### src/rtl/jstk_pkg.sv
// jstk_pkg: shared widths, defaults and types for the joystick velocity filter.
package jstk_pkg;
    localparam int JSTK_W     = 10;
    localparam int VEL_W      = 11;
    localparam int CENTER_DEF = 512;

    typedef logic [VEL_W-1:0] velocity_t;
    typedef enum logic [1:0] {FILL, RUN, STALE} filt_state_t;
endpackage

### src/rtl/jstk_avg_ring.sv
// jstk_avg_ring: N-deep sample ring with running sum; clr restarts the ring so a
// simultaneous write becomes the first entry.
module jstk_avg_ring
    import jstk_pkg::*;
#(
    parameter int DATA_W   = JSTK_W,
    parameter int AVG_LOG2 = 3
) (
    input  logic                       clk,
    input  logic                       rst_n,
    input  logic                       clr,
    input  logic                       wr,
    input  logic [DATA_W-1:0]          din,
    output logic [DATA_W+AVG_LOG2-1:0] sum,
    output logic                       full,
    output logic                       last
);
    localparam int N  = 1 << AVG_LOG2;
    localparam int SW = DATA_W + AVG_LOG2;

    logic [DATA_W-1:0]   mem_q [N];
    logic [AVG_LOG2-1:0] ptr_q, ptr_d, ptr_base;
    logic [AVG_LOG2:0]   cnt_q, cnt_d, cnt_base;
    logic [SW-1:0]       sum_q, sum_d, sum_base;
    logic [DATA_W-1:0]   oldest;

    assign sum  = sum_q;
    assign full = cnt_q[AVG_LOG2];
    assign last = cnt_q == (AVG_LOG2 + 1)'(N - 1);

    // Until the ring is full the entry being replaced counts as zero.
    always_comb begin
        ptr_base = clr ? '0 : ptr_q;
        cnt_base = clr ? '0 : cnt_q;
        sum_base = clr ? '0 : sum_q;
        oldest   = (full && !clr) ? mem_q[ptr_q] : '0;
        ptr_d    = wr ? ptr_base + 1'b1 : ptr_base;
        cnt_d    = (wr && !cnt_base[AVG_LOG2]) ? cnt_base + 1'b1 : cnt_base;
        sum_d    = wr ? sum_base + SW'(din) - SW'(oldest) : sum_base;
    end

    always_ff @(posedge clk) begin
        if (wr) mem_q[ptr_base] <= din;
    end

    always_ff @(posedge clk or negedge rst_n) begin
        if (!rst_n) begin
            ptr_q <= '0;
            cnt_q <= '0;
            sum_q <= '0;
        end else begin
            ptr_q <= ptr_d;
            cnt_q <= cnt_d;
            sum_q <= sum_d;
        end
    end
endmodule

### src/rtl/jstk_velocity_filter.sv
// jstk_velocity_filter: averages raw joystick X samples, applies a centre deadband
// and slew limit, and falls back to CENTER when the sample stream goes stale.
module jstk_velocity_filter
    import jstk_pkg::*;
#(
    parameter int DATA_W      = JSTK_W,
    parameter int AVG_LOG2    = 3,
    parameter int CENTER      = CENTER_DEF,
    parameter int DEADBAND    = 20,
    parameter int SLEW_MAX    = 64,
    parameter int TIMEOUT_CYC = 10_000_000
) (
    input  logic              clk,
    input  logic              rst_n,
    input  logic [DATA_W-1:0] sample_x,
    input  logic              sample_valid,
    output logic [VEL_W-1:0]  velocity,
    output logic              velocity_valid,
    output logic              stale
);
    localparam int SW   = DATA_W + AVG_LOG2;
    localparam int WD_W = $clog2(TIMEOUT_CYC + 1);
    localparam logic signed [11:0] DB   = 12'(DEADBAND);
    localparam logic signed [11:0] SL   = 12'(SLEW_MAX);
    localparam logic signed [11:0] VMAX = 12'((1 << DATA_W) - 1);

    filt_state_t       state_q, state_d;
    logic [WD_W-1:0]   wd_q, wd_d;
    logic              upd_q, upd_d, vv_q, vv_d;
    velocity_t         vel_q, vel_d;
    logic [SW-1:0]     sum;
    logic              ring_full, ring_last, expire;
    logic [DATA_W-1:0] avg, target;
    logic signed [11:0] dev, diff, step, nxt;

    jstk_avg_ring #(.DATA_W(DATA_W), .AVG_LOG2(AVG_LOG2)) u_ring (
        .clk  (clk),
        .rst_n(rst_n),
        .clr  (sample_valid && state_q == STALE),
        .wr   (sample_valid),
        .din  (sample_x),
        .sum  (sum),
        .full (ring_full),
        .last (ring_last)
    );

    assign velocity       = vel_q;
    assign velocity_valid = vv_q;
    assign stale          = state_q == STALE;

    // A sample arriving on the expiry cycle suppresses the timeout.
    always_comb begin
        expire  = !sample_valid && state_q != STALE && wd_q == WD_W'(TIMEOUT_CYC - 1);
        wd_d    = sample_valid ? '0 : (wd_q == WD_W'(TIMEOUT_CYC)) ? wd_q : wd_q + 1'b1;
        state_d = expire ? STALE
                : !sample_valid ? state_q
                : (state_q == STALE) ? FILL
                : (state_q == FILL && ring_last) ? RUN : state_q;
        upd_d   = sample_valid && state_q != STALE && (ring_full || ring_last);
        avg     = DATA_W'(sum >> AVG_LOG2);
        dev     = 12'(avg) - 12'(CENTER);
        target  = (dev >= -DB && dev <= DB) ? DATA_W'(CENTER) : avg;
        diff    = 12'(target) - 12'(vel_q);
        step    = (diff > SL) ? SL : (diff < -SL) ? -SL : diff;
        nxt     = 12'(vel_q) + step;
        vel_d   = expire ? VEL_W'(CENTER)
                : !upd_q ? vel_q
                : (nxt < 0) ? '0
                : (nxt > VMAX) ? VEL_W'(VMAX) : VEL_W'(nxt);
        vv_d    = expire || upd_q;
    end

    always_ff @(posedge clk or negedge rst_n) begin
        if (!rst_n) begin
            state_q <= FILL;
            wd_q    <= '0;
            upd_q   <= 1'b0;
            vv_q    <= 1'b0;
            vel_q   <= VEL_W'(CENTER);
        end else begin
            state_q <= state_d;
            wd_q    <= wd_d;
            upd_q   <= upd_d;
            vv_q    <= vv_d;
            vel_q   <= vel_d;
        end
    end
endmodule
### config.mk
export PLATFORM = ihp-sg13g2
export DESIGN_NAME = jstk_velocity_filter
export DESIGN_NICKNAME = d
export VERILOG_FILES = /design/src/rtl/jstk_pkg.sv /design/src/rtl/jstk_avg_ring.sv /design/src/rtl/jstk_velocity_filter.sv
export SDC_FILE = /design/constraint.sdc
export NUM_CORES = 1
export LEC_CHECK = 0
export ABC_AREA = 1
export BUFFER_PORTS_ARGS = -buffer_cell sg13g2_buf_2
export CAP_MARGIN = 30
export CORE_MARGIN = 20
export CORE_UTILIZATION = 55
export DETAILED_ROUTE_END_ITERATION = 8
export PLACE_DENSITY = 0.83
export REMOVE_ABC_BUFFERS = 1
export SLEW_MARGIN = 20
export SYNTH_ARGS = -nofsm -noshare
export SYNTH_HDL_FRONTEND = slang
export SYNTH_SLANG_ARGS = --single-unit
### constraint.sdc
create_clock -name clk -period 4.1 [get_ports clk]
set_input_delay 0.205 -clock clk [delete_from_list [all_inputs] [get_ports clk]]
set_output_delay 0.205 -clock clk [all_outputs]
set_load 0.01 [all_outputs]
======== Word level (Yosys, flattened, before mapping) ========
Memory sizes are Yosys's and may differ from the RTL's.
Index checks and enable logic that the tools add are counted.
Widths: inputs -> output; s select.
storage, ports and cells
  register bits ........................... 59
  RAM bits ................................ 80
  input bits .............................. 13
  output and inout port bits .............. 13
  logic and storage cells ................. 70
  memories ................................ 1
cells by class
  add/sub/neg operators ................... 8
  $lt $le $gt $ge ......................... 6
  equality and inequality tests ........... 6
  multiplexer cells ....................... 22
  reductions and logical operators ........ 19
memory list
  memory        depth  width  rd ports  clocked after memory_dff  wr ports  line                 text
  u_ring.mem_q  8      10     1         0                         1         jstk_avg_ring.sv:21  logic [DATA_W-1:0] mem_q [N];
operator list
  operator                number
  $eq 24x24->1 const B    2
  $mux 24                 2
  $mux 11                 4
  $mux 13                 2
  $add 24x1->24 const B   1
  $mux 12                 2
  $mux 10                 2
  $add 13x10->13          1
  $sub 13x10->13          1
  $add 11x12->12          1
  $gt 12x11->1 const B    1
  $gt 12x8->1 const B     1
  $lt 12x1->1 const B     1
  $lt 12x7->1 const B     1
  $sub 10x11->12          1
  $ge 11x6->1 const B     1
  $le 11x6->1 const B     1
  $sub 10x10->11 const B  1
  $logic_and 1x1->1       9
  $mux 2                  4
  $mux 4                  2
  $mux 3                  2
  $add 4x1->4 const B     1
  $eq 4x3->1 const B      1
  other kinds (10)        16

======== Longest topological paths before layout ========
Gate-level depths: netlist of the first run.
  depth after elaboration ................. 14
  mapped depth ............................ 42
  gate-level depth less buffers ........... 41

======== By module ========
A second synthesis of the first run with hierarchy kept.
unflattened totals
  cells, all modules ...................... 1026
  area total of the unflattened synthesis .. 14497.0 um^2
by module, submodules not included
  module                times used  cells an instance  area each (um^2)  seq. area each (um^2)
  jstk_avg_ring         1           688                10151.5           4898.9
  jstk_velocity_filter  1           338                4345.5            1861.6

======== Least setup slack after synthesis of the first run ========
Ideal clock, no wire load.
  path type ............................... reg-to-reg
  from .................................... reg u_ring.sum_q[11] (netlist: u_ring.sum[11])
  to ...................................... reg vel_q[9] (netlist: velocity[9])
  data arrival time ....................... 2.572 ns
  data required time ...................... 3.981 ns
  path slack .............................. 1.409 ns
  cell stages (with the launch flop) ...... 35
  period minus slack after synthesis ...... 2.691 ns
  cells stage by stage .................... dfrbpq_1 -> buf_8 -> nand4_1 -> o21ai_1 -> nand2_2 -> buf_8 -> a21oi_2 -> o21ai_1 -> nand2_2 -> nand2_2 -> nand2_2 -> nand3_1 -> nand3_1 -> nand2_2 -> xor2_1 -> nor2b_1 -> nand3_1 -> nand2_2 -> nand2_2 -> inv_4 -> nand2_2 -> nand2_2 -> nand2_2 -> o21ai_1 -> nand2_2 -> nand2_2 -> nand2_2 -> nand3_1 -> nand3_1 -> nand2_2 -> nand2_2 -> nand2_1 -> nand2_2 -> nand3_1 -> nand2_2
on the way
  word-level cells in the longest chain between the ends .. 14
  elaborated cells between the ends (all ways) .. 17
  classes of those cells .................. 3 x add/sub; 6 x order compare; 7 x mux; 1 x reduce/logical
RTL lines
  item                                               line                        text
  start, declared                                    jstk_avg_ring.sv:24         logic [SW-1:0] sum_q, sum_d, sum_base;
  start signal, assigned                             jstk_avg_ring.sv:54         sum_q <= sum_d;
  $sub 10x10->11                                     jstk_velocity_filter.sv:61  dev = 12'(avg) - 12'(CENTER);
  $ge 11x6->1 / $le 11x6->1 (equally long branches)  jstk_velocity_filter.sv:62  target = (dev >= -DB && dev <= DB) ? DATA_W'(CENTER) : avg;
  $logic_and 1x1->1                                  jstk_velocity_filter.sv:62
  $mux 10 *                                          jstk_velocity_filter.sv:62
  $sub 10x11->12 *                                   jstk_velocity_filter.sv:63  diff = 12'(target) - 12'(vel_q);
  $lt 12x7->1                                        jstk_velocity_filter.sv:64  step = (diff > SL) ? SL : (diff < -SL) ? -SL : diff;
  $mux 12                                            jstk_velocity_filter.sv:64
  $mux 12 *                                          jstk_velocity_filter.sv:64
  $add 11x12->12 *                                   jstk_velocity_filter.sv:65  nxt = 12'(vel_q) + step;
  $gt 12x11->1                                       jstk_velocity_filter.sv:69  : (nxt > VMAX) ? VEL_W'(VMAX) : VEL_W'(nxt);
  $mux 11                                            jstk_velocity_filter.sv:69
  $mux 11 *                                          jstk_velocity_filter.sv:68  : (nxt < 0) ? '0
  $mux 11 *                                          jstk_velocity_filter.sv:67  : !upd_q ? vel_q
  $mux 11 *                                          jstk_velocity_filter.sv:66  vel_d = expire ? VEL_W'(CENTER)
  end signal, assigned                               jstk_velocity_filter.sv:79  vel_q <= VEL_W'(CENTER);
  end signal, assigned                               jstk_velocity_filter.sv:85  vel_q <= vel_d;
  end, declared                                      jstk_velocity_filter.sv:30  velocity_t vel_q, vel_d;
Mark *: on every way between the ends. The rest lies on a longest branch, timed or not. The select of a mux whose other input is x is not followed.
A chain may end at the register's enable or synchronous reset.

======== Final worst setup path of the first run ========
  from .................................... reg u_ring.sum_q[10] (netlist: u_ring.sum[10])
  to ...................................... reg vel_q[9] (netlist: velocity[9])
The elaborated chain is that of the path after synthesis.

==> results of run 1 <==
[metal layers]
layer | global-route usage, % | routed length (µm)
Metal5 | 0 | 41
Metal3 | 12.30 | 10180
Metal4 | 0.1291 | 1090
Metal2 | 21.72 | 13410
[cells in the mapped netlist (all sizes together)]
master and instances:
a21oi 80, o21ai 132, buf 46, and3 1, a21o 8, tielo 1
nor2 100, a22oi 10, nand2 203, or2 1, and2 6, xnor2 34
nor4 7, nand3 48, inv 132, nand4 6, nand2b 21, dfrbpq 138
nor3 24, nor2b 28, xor2 14, nand3b 2, tiehi 1
[stage by stage]
step | total power [mW] | cells | hold WS [ns] | area [µm²] | util (%)
after global routing | 7.592 | 1216 | 0.01168 | 16790 | 65.39
after global placement | 5.368 | 1156 | 0.2763 | 15220 | 59.26
final | 7.142 | 1216 | 0.04074 | 16790 | 65.39
after CTS | 7.143 | 1215 | 0.008598 | 16780 | 65.32
after detailed placement | 5.459 | 1156 | 0.2806 | 15220 | 59.26
after floorplan | 4.884 | 1076 | 0.2637 | 14590 | -
[layout make-up]
type | count | area (µm²)
repair buffers | 81 | 640.5
clock inverters | 10 | 54.43
clock buffers | 49 | 1504
multi-input cells | 725 | 6516
fillers | 1290 | 8889
flip-flops and latches | 138 | 6760
inverters | 132 | 729.4
tie cells | 81 | 587.9
[worst max path at each step]
stage | startpoint | end | slack (ns) | depth (start not counted)
after CTS | u_ring.sum[10] | velocity[9] | 0.92 | 33
final | u_ring.sum[10] | velocity[9] | 0.93 | 33
after global placement | u_ring.ptr_q[0] | u_ring.sum[12] | 1.07 | 25
after global routing | u_ring.sum[10] | velocity[9] | 0.56 | 30
after floorplan | u_ring.ptr_q[2] | u_ring.sum[12] | 0.62 | 24
after detailed placement | u_ring.sum[10] | velocity[9] | 0.94 | 33
[cells by family after synthesis]
logic type,Yosys count
AND/OR/NAND/NOR,447
flip-flops,138
buffers and inverters,178
XOR/XNOR,48
AO/OA/AOI/OAI,230
other,2
[flip-flops by register name, indices dropped and copies added, names as in the netlist]
signal	cells
u_ring.ptr_q	3
upd_q	1
velocity	10
u_ring.sum	13
state_q	2
velocity_valid	1
u_ring.cnt_q	4
u_ring.mem_q	80
wd_q	24
[worst min-delay path, cell delays in order]
cell,delay (ns)
buf_2,0.08
nand2_1,0.05
o21ai_1,0.04
[report_power, final]
part,switching [mW],internal (mW)
Sequential,0.200,2.56
Clock,0.485,1.16
Combinational,1.60,1.13
==> metrics.md, run 1 <==
| Metric | Value |
|---|---|
| Run status | finished with violations |
| Failing checks | fanout limit |
| Row cnt | 42 |
| Fin. max-slew vios | 0 |
| Antenna viol nets, final | 0 |
| WHS Path Cells | 3 |
| CTS tree | done |
| Lkg Pwr | approximately 660 nW |
| Critical Path RT | 4.35 ns |
| Min cycle time layout | approximately 3.2 ns |
| Slew HR | 84.11% |
| Remaining routing DRC violations | 0 |
| Htree depth | 5 |
| Largest net degree at the start of global routing | 17 |
| Port Buffers | 24 |
| GP Congestion | 0.4811 |
| Detailed Place HPWL | 18.68 mm |
| Total length of routed wires | about 25 mm |
| Setup TNS | 0 ns |
| Crit-path max cell delay | approximately 0.26 ns |
| Compound-Gate Fraction of Synth Area | 14.86% |
| Via-to-Cell Ratio | approximately 5.8 |
| Clk_skew | 0.008148 ns |
| # Post-CTS Setup Buffers | 0 |
| Final hold violations | 0 |
| Max IR drop VDD | 10660 µV |
| Area growth, synth to finish | 16.37% |
| Final period utilization | 77.42% |
| Max Clock Freq | between 300 and 400 MHz |
| Die Span Y | 202.0 µm |
| Die area | just over 40000 µm² |
| Antenna fix cells | 0 |
| # hold bufs at CTS | 0 |
| Clock Sinks | 138 |
| Leading cell type in the layout, fill and taps excluded | nand2_1 |
| Vias in the first global route | ~7000 |
| Root Buffer | buf_8 |
| Largest cells by area after synthesis | dfrbpq_1 47%, nand2_1 8.8%, o21ai_1 8.3%, a21oi_1 4.9%, inv_1 4.9% |
| Post-synthesis cell area | between 10000 and 15000 µm² |
| Ports | 26 |
| Setup WS post-layout | slightly above 0.9 ns |
| Final setup fails | 0 |
| Post-CTS Resized | 0 |
| Syn Inst Count | between 1000 and 1500 |
| Critical Path Start Type | flip-flop |
| Reg-to-Reg Start | u_ring.sum[10] |
| Critical Path Most Common Cell | nand2_2 |
| Worst Hold Path EP | u_ring.mem_q[2][4] |
| Iteration-0 DRC Markers | 375 |
| CP Buf/Inv Count | 3 |
| Core area | about 26000 µm² |
| Worst setup path class | flip-flop to flip-flop |
| Hold Crit Class | input port to flip-flop |
| Clock latency on the worst-skew pair | 0.37 ns |
| Initial antenna violation count | 0 |
| Top delay family on crit path | simple AND/OR/NAND/NOR gates |
| Grt ovf | 0 |
| Least-Margin Pin Slew | between 0.3 and 0.4 ns |
| Syn Area/Cell | between 10 and 15 µm² |
| Layout cell share with drive strength beyond 1 | under 10% |
| Worst R2R Setup Slack | about 0.9 ns |
| Yosys reg bits | between 100 and 150 |
| Post-synthesis xor/xnor area fraction | under 10% |
| Longest Clk Path Bufs | 3 |
| Area leader, netlist | dfrbpq_1 |
| RSZ-0062 raised after global routing | no |
| Worst min-delay path startpoint | sample_x[4] |
| Starting density of the core | 56.19% |
| Crit-path slowest cell | dfrbpq_1 |
| Yosys cell types | 31 |
| Crit Path Max Fanout | 8 |
| PD cells | ~430 nW/µm² |
| Simple-Gate Fraction of Synth Area | roughly a quarter |
| Reg2reg path depth | 33 |
| Crit path DAT | 3.42 ns |
| Per-cell routed wire length | ~20 µm |
| Seq/Total Area, Yosys | between 40 and 50% |
| First-pass GRT wire length | a little over 40 mm |
| Max-cap violations | 0 |
| R2r endpoint | velocity[9] |
| Most frequent cells in the layout | 174 x nand2_1, 140 x inv_1, 138 x dfrbpq_1, 132 x o21ai_1, 96 x nor2_1 |
| Yosys warning total | 1 |
| CTS Buf Count | between 40 and 50 |
| Die W | 202.0 µm |
| Pre-antenna DRT Iters | 5 |
| Multiplexer area fraction after synthesis | 0% |
| Kind of end point of the critical path | flip-flop |
| Tap cells | 0 |
| Reg clk slew, reported paths | around 0.03 ns |
| Area share of the largest cell type after synthesis | about 47% |
| Via count | 6994 |
| Setup WS pre-CTS | roughly 0.94 ns |
| Number of max-fanout violations in the final report | 1 |
| Total track usage | ~8.3% |
| Main combinational cell family by area after synthesis | simple AND/OR/NAND/NOR gates |
| Net count, final | between 1000 and 1500 |
(Power assumes the default switching activity.)
==> run 2: changes to the inputs <==
PLACE_DENSITY = 0.86   (was 0.83)
clock period = 2.91 ns   (was 4.1 ns; I/O delays follow)
==> run 2 against run 1 <==
The flow finishes with violations (fanout limit, setup timing). Critical endpoint is now velocity[7]. Non-clock buffer count is 102 higher. Worst hold slack better by 0.063 ns. Total power is 54% higher. Critical path type unchanged. Clock skew is 0.0023 ns higher. Combinational power is 74% higher. Global-route usage is 0.48 points higher. Clock-buffer cell count stayed put. Die area stayed put. Register-to-register slack worse by 1.1 ns. Largest cell class unchanged. Largest power group is now combinational logic. First-iteration DRC count is 37% higher. Core utilization is 4.0 points higher. Sequential share of layout area is 2.2 points lower.
==> metrics.md, run 2 (synthesized netlist as in run 1, its figures left out) <==
| Metric | Value |
|---|---|
| Run status | finished with violations |
| Failing checks | fanout limit, setup timing |
| Longest Clk Path Bufs | 3 |
| Max Clock Freq | approximately 320 MHz |
| Total track usage | about 8.7% |
| Final period utilization | 105.9% |
| PD cells | between 600 and 700 nW/µm² |
| Flip-flop and latch area | 6777 µm² |
| Least-Margin Pin Slew | approximately 0.44 ns |
| Core area | approximately 26000 µm² |
| Largest net degree at the start of global routing | 17 |
| Clock Sinks | between 100 and 150 |
| CTS Buf Count | 49 |
| Clock latency on the worst-skew pair | 0.37 ns |
| Kind of end point of the critical path | flip-flop |
| Area growth, synth to finish | 23.44% |
| Initial antenna violation count | 0 |
| Max IR drop VDD | about 11000 µV |
| DP Area | approximately 15000 µm² |
| Die Span Y | ~200 µm |
| Crit-path max cell delay | approximately 0.18 ns |
| Lkg Pwr | around 620 nW |
| Critical Path RT | 3.16 ns |
| Via-to-Cell Ratio | about 5.9 |
| Critical Path Most Common Cell | nand2_2 |
| Per-cell routed wire length | about 21 µm |
| Crit Path Max Fanout | 7 |
| CTS tree | done |
| Pre-antenna DRT Iters | 4 |
| Crit-path slowest cell | dfrbpq_2 |
| WHS | approximately 0.10 ns |
| Ports | 26 |
| Max reg flops | 80 |
| Htree depth | 5 |
| Slew HR | 82.40% |
| Row cnt | 42 |
| Crit path DAT | approximately 3.3 ns |
| Detailed Place HPWL | 18.97 mm |
| Port Buffers | 24 |
| Antenna fix cells | 0 |
| Footprint of the multi-input gates | 6615 µm² |
| Placed Instances | around 1200 |
| Biggest register | u_ring.mem_q |
| Vias in the first global route | ~7100 |
| Root Buffer | buf_8 |
| Tap cells | 0 |
| Net count, final | around 1300 |
| Fin. max-slew vios | 0 |
| Worst setup path class | flip-flop to flip-flop |
| Grt ovf | 0 |
| Critical Path Start Type | flip-flop |
| Clk_skew | 0.01043 ns |
| GP Congestion | about 0.5 |
| First-pass GRT wire length | around 43 mm |
| Min cycle time layout | 3.080 ns |
| Via count | between 7000 and 8000 |
| Layout cell share with drive strength beyond 1 | approximately an eighth |
| Final setup fails | 4 |
| Remaining routing DRC violations | 0 |
| Leading cell type in the layout, fill and taps excluded | nand2_1 |
| Final std cells w/o fill | 1318 |
| Die area | slightly above 40000 µm² |
| Layout fillers | between 1000 and 1500 |
| Reg clk slew, reported paths | ~0.020 ns |
| Number of max-fanout violations in the final report | 1 |
| RSZ-0062 raised after global routing | yes |
| Iteration-0 DRC Markers | 512 |
| Total length of routed wires | approximately 28 mm |
| Top delay family on crit path | simple AND/OR/NAND/NOR gates |
| Starting density of the core | ~56% |
| Die W | between 200 and 250 µm |
| Most frequent cells in the layout | 163 x nand2_1, 135 x inv_1, 134 x buf_1, 132 x o21ai_1, 129 x dfrbpq_1 |
| Antenna viol nets, final | 0 |
| Setup WS post-layout | -0.1703 ns |
| CP Buf/Inv Count | 2 |
| Post-route cell area | roughly 18000 µm² |
| Hold Crit Class | input port to flip-flop |
| Final hold violations | 0 |
| Max-cap violations | 0 |
## run 2: changes by cell type in the layout (fill, tap and decap cells not counted), moves of 5 or more
cell / delta
a21oi_1: -5
a21oi_2: +5
buf_1: +78
buf_2: +11
dfrbpq_1: -9
dfrbpq_2: +9
dlygate4sd3_1: +10
inv_1: -5
nand2_1: -11
nand2_2: +11
## run 2: metal layers
layer / share of wire [%] / GRT usage (%) / vias to the layer above / wire (µm)
Metal1: - / - / 3927 / -
Metal2: 54 / 23.15 / 3487 / 15240
Metal3: 40 / 12.88 / 335 / 11160
Metal4: 6.4 / 0.1399 / 0 / 1791
Metal5: 0 / 0 / - / 0
## run 2: repair_timing
action                     in CTS  in global routing
setup endpoints to repair       6                 11
hold buffers                   10                  1
resized for setup               9                 45
hold endpoints to repair       29                  3
pin swaps                      14                 43
setup buffers                  39                 37
## run 2: path summary, 6_finish.rpt
check | start | endpoint | slack, ns | cells past startpoint
min in group asynchronous | rst_n | velocity[9] | 0.38 | 2
max reg2reg | u_ring.sum[9] | velocity[7] | -0.17 | 31
min reg2reg | u_ring.mem_q[6][4] | u_ring.mem_q[6][4] | 0.29 | 2
max | u_ring.sum[9] | velocity[7] | -0.17 | 31
min | sample_valid | wd_q[11] | 0.10 | 3
max in group asynchronous | rst_n | u_ring.ptr_q[1] | 1.82 | 5
## run 2: layout make-up
class,count,area share [%]
timing repair buffer,183,8.597
sequential,138,38.05
clock buffer,49,8.445
multi-input combinational,725,37.14
tie,81,3.300
inverter,132,4.166
clock inverter,10,0.3056
## run 2: per-stage QoR
step                TNS (ns)  utilization (%)  total power, mW  worst slack [ns]
finish               -0.5455            69.36            10.97           -0.1703
global route          -2.249            69.36            11.60           -0.4090
CTS                        0            67.95            10.39          0.003375
detailed placement   -0.3300            60.06            7.844           -0.1376
global placement           0            60.06            7.686           0.05099
floorplan             -1.896                -            6.882           -0.5650
## run 2: worst register-to-register path, delay by kind of cell, from the launching register on
family	cells	stage delay, ns
XOR/XNOR	2	0.30
buffers and inverters	2	0.16
AND/OR/NAND/NOR	23	1.99
AO/OA/AOI/OAI	4	0.33
flip-flops	1	0.18
## run 2: where the power goes
part / internal, mW / switching [mW] / total, mW
sequential: 3.62 / 0.271 / 3.89
clock: 1.64 / 0.693 / 2.33
combinational: 2.08 / 2.67 / 4.74
total: 7.34 / 3.63 / 11.0
==> run 3: changes to the inputs <==
SYNTH_HIERARCHICAL = 1   (was unset)
==> run 3 against run 2 <==
Routed wire length down 11%. Non-clock buffer count is 86 lower. Global-route usage fell by 0.51 points. Die area rose by 0.37%. Combinational power is 17% lower. The run ends with fanout limit unresolved. Setup slack better by 0.46 ns. Maximum frequency up 18%.
==> metrics.md, run 3 <==
| Metric | Value |
|---|---|
| Final setup fails | 0 |
| Die W | 202.4 µm |
| First-pass GRT wire length | between 40 and 50 mm |
| Iteration-0 DRC Markers | 340 |
| Commonest cells in the netlist | 208 x nand2_1, 138 x dfrbpq_1, 137 x o21ai_1 |
| Worst setup path class | flip-flop to flip-flop |
| Largest net degree at the start of global routing | 17 |
| Setup WS post-layout | 0.2892 ns |
| Top-count cell post-synth | nand2_1 |
| Htree depth | 5 |
| Antenna fix cells | 0 |
| Initial antenna violation count | 0 |
| Pre-antenna DRT Iters | 4 |
| Port Buffers | 24 |
| Total length of routed wires | about 25 mm |
| Die area | 40950 µm² |
| Tap cells | 0 |
| PD cells | 596.7 nW/µm² |
| Setup TNS | 0 ns |
| # Post-CTS Setup Buffers | 0 |
| Largest cells by area after synthesis | dfrbpq_1 47%, nand2_1 10%, o21ai_1 8.6%, nand3_1 4.5%, nor2_1 4.3% |
| Critical Path RT | 3.16 ns |
| Failing checks | fanout limit |
| Leading cell type in the layout, fill and taps excluded | nand2_1 |
| Max Clock Freq | roughly 380 MHz |
| Starting density of the core | between 50% and 60% |
| Remaining routing DRC violations | 0 |
| Vias in the first global route | 6819 |
| Layout cell share with drive strength beyond 1 | between 10% and 20% |
| Most frequent cells in the layout | 208 x nand2_1, 138 x dfrbpq_1, 137 x o21ai_1, 108 x inv_1, 86 x nor2_1 |
| Detailed Place HPWL | 18.63 mm |
| Clk_skew | ~0.015 ns |
| Cell depth of the worst setup path | 20 |
| Core area | between 20000 and 30000 µm² |
| Via count | 7061 |
| Max reg flops | 80 |
| Slew HR | between 70% and 80% |
| Crit-path slowest cell | dfrbpq_1 |
| Seq/Total Area, Yosys | a little under half |
| Top delay family on crit path | simple AND/OR/NAND/NOR gates |
| Top_reg_cell synth | dfrbpq_1 |
| Reg clk slew, reported paths | roughly 0.030 ns |
| Reg2reg path depth | 20 |
| Critical Path Start Type | flip-flop |
| Syn Inst Count | 1026 |
| Clock Sinks | around 140 |
| Yosys reg bits | ~140 |
| Area share of the largest cell type after synthesis | between 40 and 50% |
| Yosys warning total | 4 |
| Root Buffer | buf_8 |
| CP Cell Sequence | buf_2 -> buf_1 -> o21ai_1 -> a21oi_1 -> nor2_1 -> o21ai_1 -> nand3_1 -> xnor2_1 -> xnor2_1 -> xor2_1 -> nand2_2 -> nand3_1 -> nand3_1 -> nand2_2 -> nand3_1 -> nand2_2 -> nand4_1 -> nand2_2 -> nand3_1 -> nand2_2 |
| Crit Path Max Fanout | 8 |
| Max IR drop VDD | between 15000 and 20000 µV |
| Lkg Pwr | roughly 660 nW |
| Via-to-Cell Ratio | between 5 and 6 |
| Post-synthesis cell area | between 10000 and 15000 µm² |
| Crit path DAT | ~2.9 ns |
| Row cnt | 42 |
| Final period utilization | around 90% |
| Crit-path max cell delay | between 0.3 and 0.4 ns |
| Ports | 26 |
| Antenna viol nets, final | 0 |
| CP Buf/Inv Count | 2 |
| Max-cap violations | 0 |
| Grt ovf | 0 |
| Yosys cell types | 36 |
| Area growth, synth to finish | 17.10% |
| GP Congestion | 0.4870 |
| CTS tree | done |
| Fin. max-slew vios | 0 |
| Number of max-fanout violations in the final report | 1 |
| RSZ-0062 raised after global routing | no |
| Min cycle time layout | 2.621 ns |
| Final hold violations | 0 |
| Area leader, netlist | dfrbpq_1 |
| Die Span Y | 202.4 µm |
| Net count, final | about 1200 |
| Syn Area/Cell | 14.13 µm² |
| Clock latency on the worst-skew pair | roughly 0.38 ns |
| Run status | finished with violations |
| Per-cell routed wire length | 20.58 µm |
| Total track usage | roughly 8.2% |
| Longest Clk Path Bufs | 3 |
| CTS Buf Count | 49 |
| WHS Path Cells | 5 |
| Hold Crit Class | input port to flip-flop |
| Setup WS pre-CTS | ~0.35 ns |
| Least-Margin Pin Slew | just over 0.6 ns |
| Biggest register | u_ring/mem_q |
| Kind of end point of the critical path | flip-flop |
## run 3: worst min-delay path: cells and delay by family
family,cells,cell delay [ns]
AO/OA/AOI/OAI,2,0.12
buffers and inverters,2,0.12
AND/OR/NAND/NOR,1,0.09
## run 3: where the power goes
group	switching (mW)	internal (mW)	total [mW]
logic	2.32	1.60	3.92
clock network	0.698	1.64	2.34
registers	0.295	3.58	3.87
## run 3: worst paths after layout
path / endpoint / slack (ns) / from
worst max-delay path: u_ring/sum[12] / 0.29 / u_ring/ptr_q[2]
worst min-delay path: u_ring/sum[0] / 0.15 / sample_x[0]
worst max register to register: u_ring/sum[12] / 0.29 / u_ring/ptr_q[2]
worst min register to register: wd_q[0] / 0.27 / wd_q[0]
max in group asynchronous: wd_q[12] / 1.77 / rst_n
min in group asynchronous: velocity[0] / 0.36 / rst_n
## run 3: area by class of cell
type / instances / area [µm²]
fill: 1268 / 8705
sequential: 138 / 6760
multi-input combinational: 743 / 6610
clock buffer: 49 / 1504
timing repair buffer: 97 / 865.5
inverter: 101 / 593.3
tie: 81 / 587.9
clock inverter: 10 / 54.43
## run 3: cells by family after synthesis
| group | count (synthesis) | share of synthesized area, % |
|---|---|---|
| compound gates | 198 | 12.79 |
| xor+xnor | 37 | 3.705 |
| buf+inv | 143 | 7.672 |
| flops | 138 | 46.63 |
| other cells | 2 | 0.1001 |
| simple gates | 508 | 29.10 |
## run 3: through the flow
stage | cell area (µm²) | cells | power, mW | hold slack (ns) | utilization (%)
final | 16980 | 1219 | 10.13 | 0.1480 | 66.10
after global routing | 16980 | 1219 | 10.74 | 0.1542 | 66.10
after CTS | 16980 | 1219 | 10.10 | 0.1415 | 66.10
after detailed placement | 15240 | 1149 | 7.716 | 0.2594 | 59.33
after global placement | 15240 | 1149 | 7.536 | 0.2570 | 59.33
after floorplan | 14550 | 1063 | 6.855 | 0.2014 | -
## run 3: timing repair
action / in CTS / in global routing
gates resized for setup: 0 / 0
hold endpoints to repair: 16 / 0
hold buffers: 11 / 0
## run 3: routing by layer
metal	routed length, µm	track usage (%)	up-vias
Metal1	-	-	3727
Metal2	13980	21.92	3148
Metal3	10180	12.13	184
Metal4	923	0	2
Metal5	4	0	-
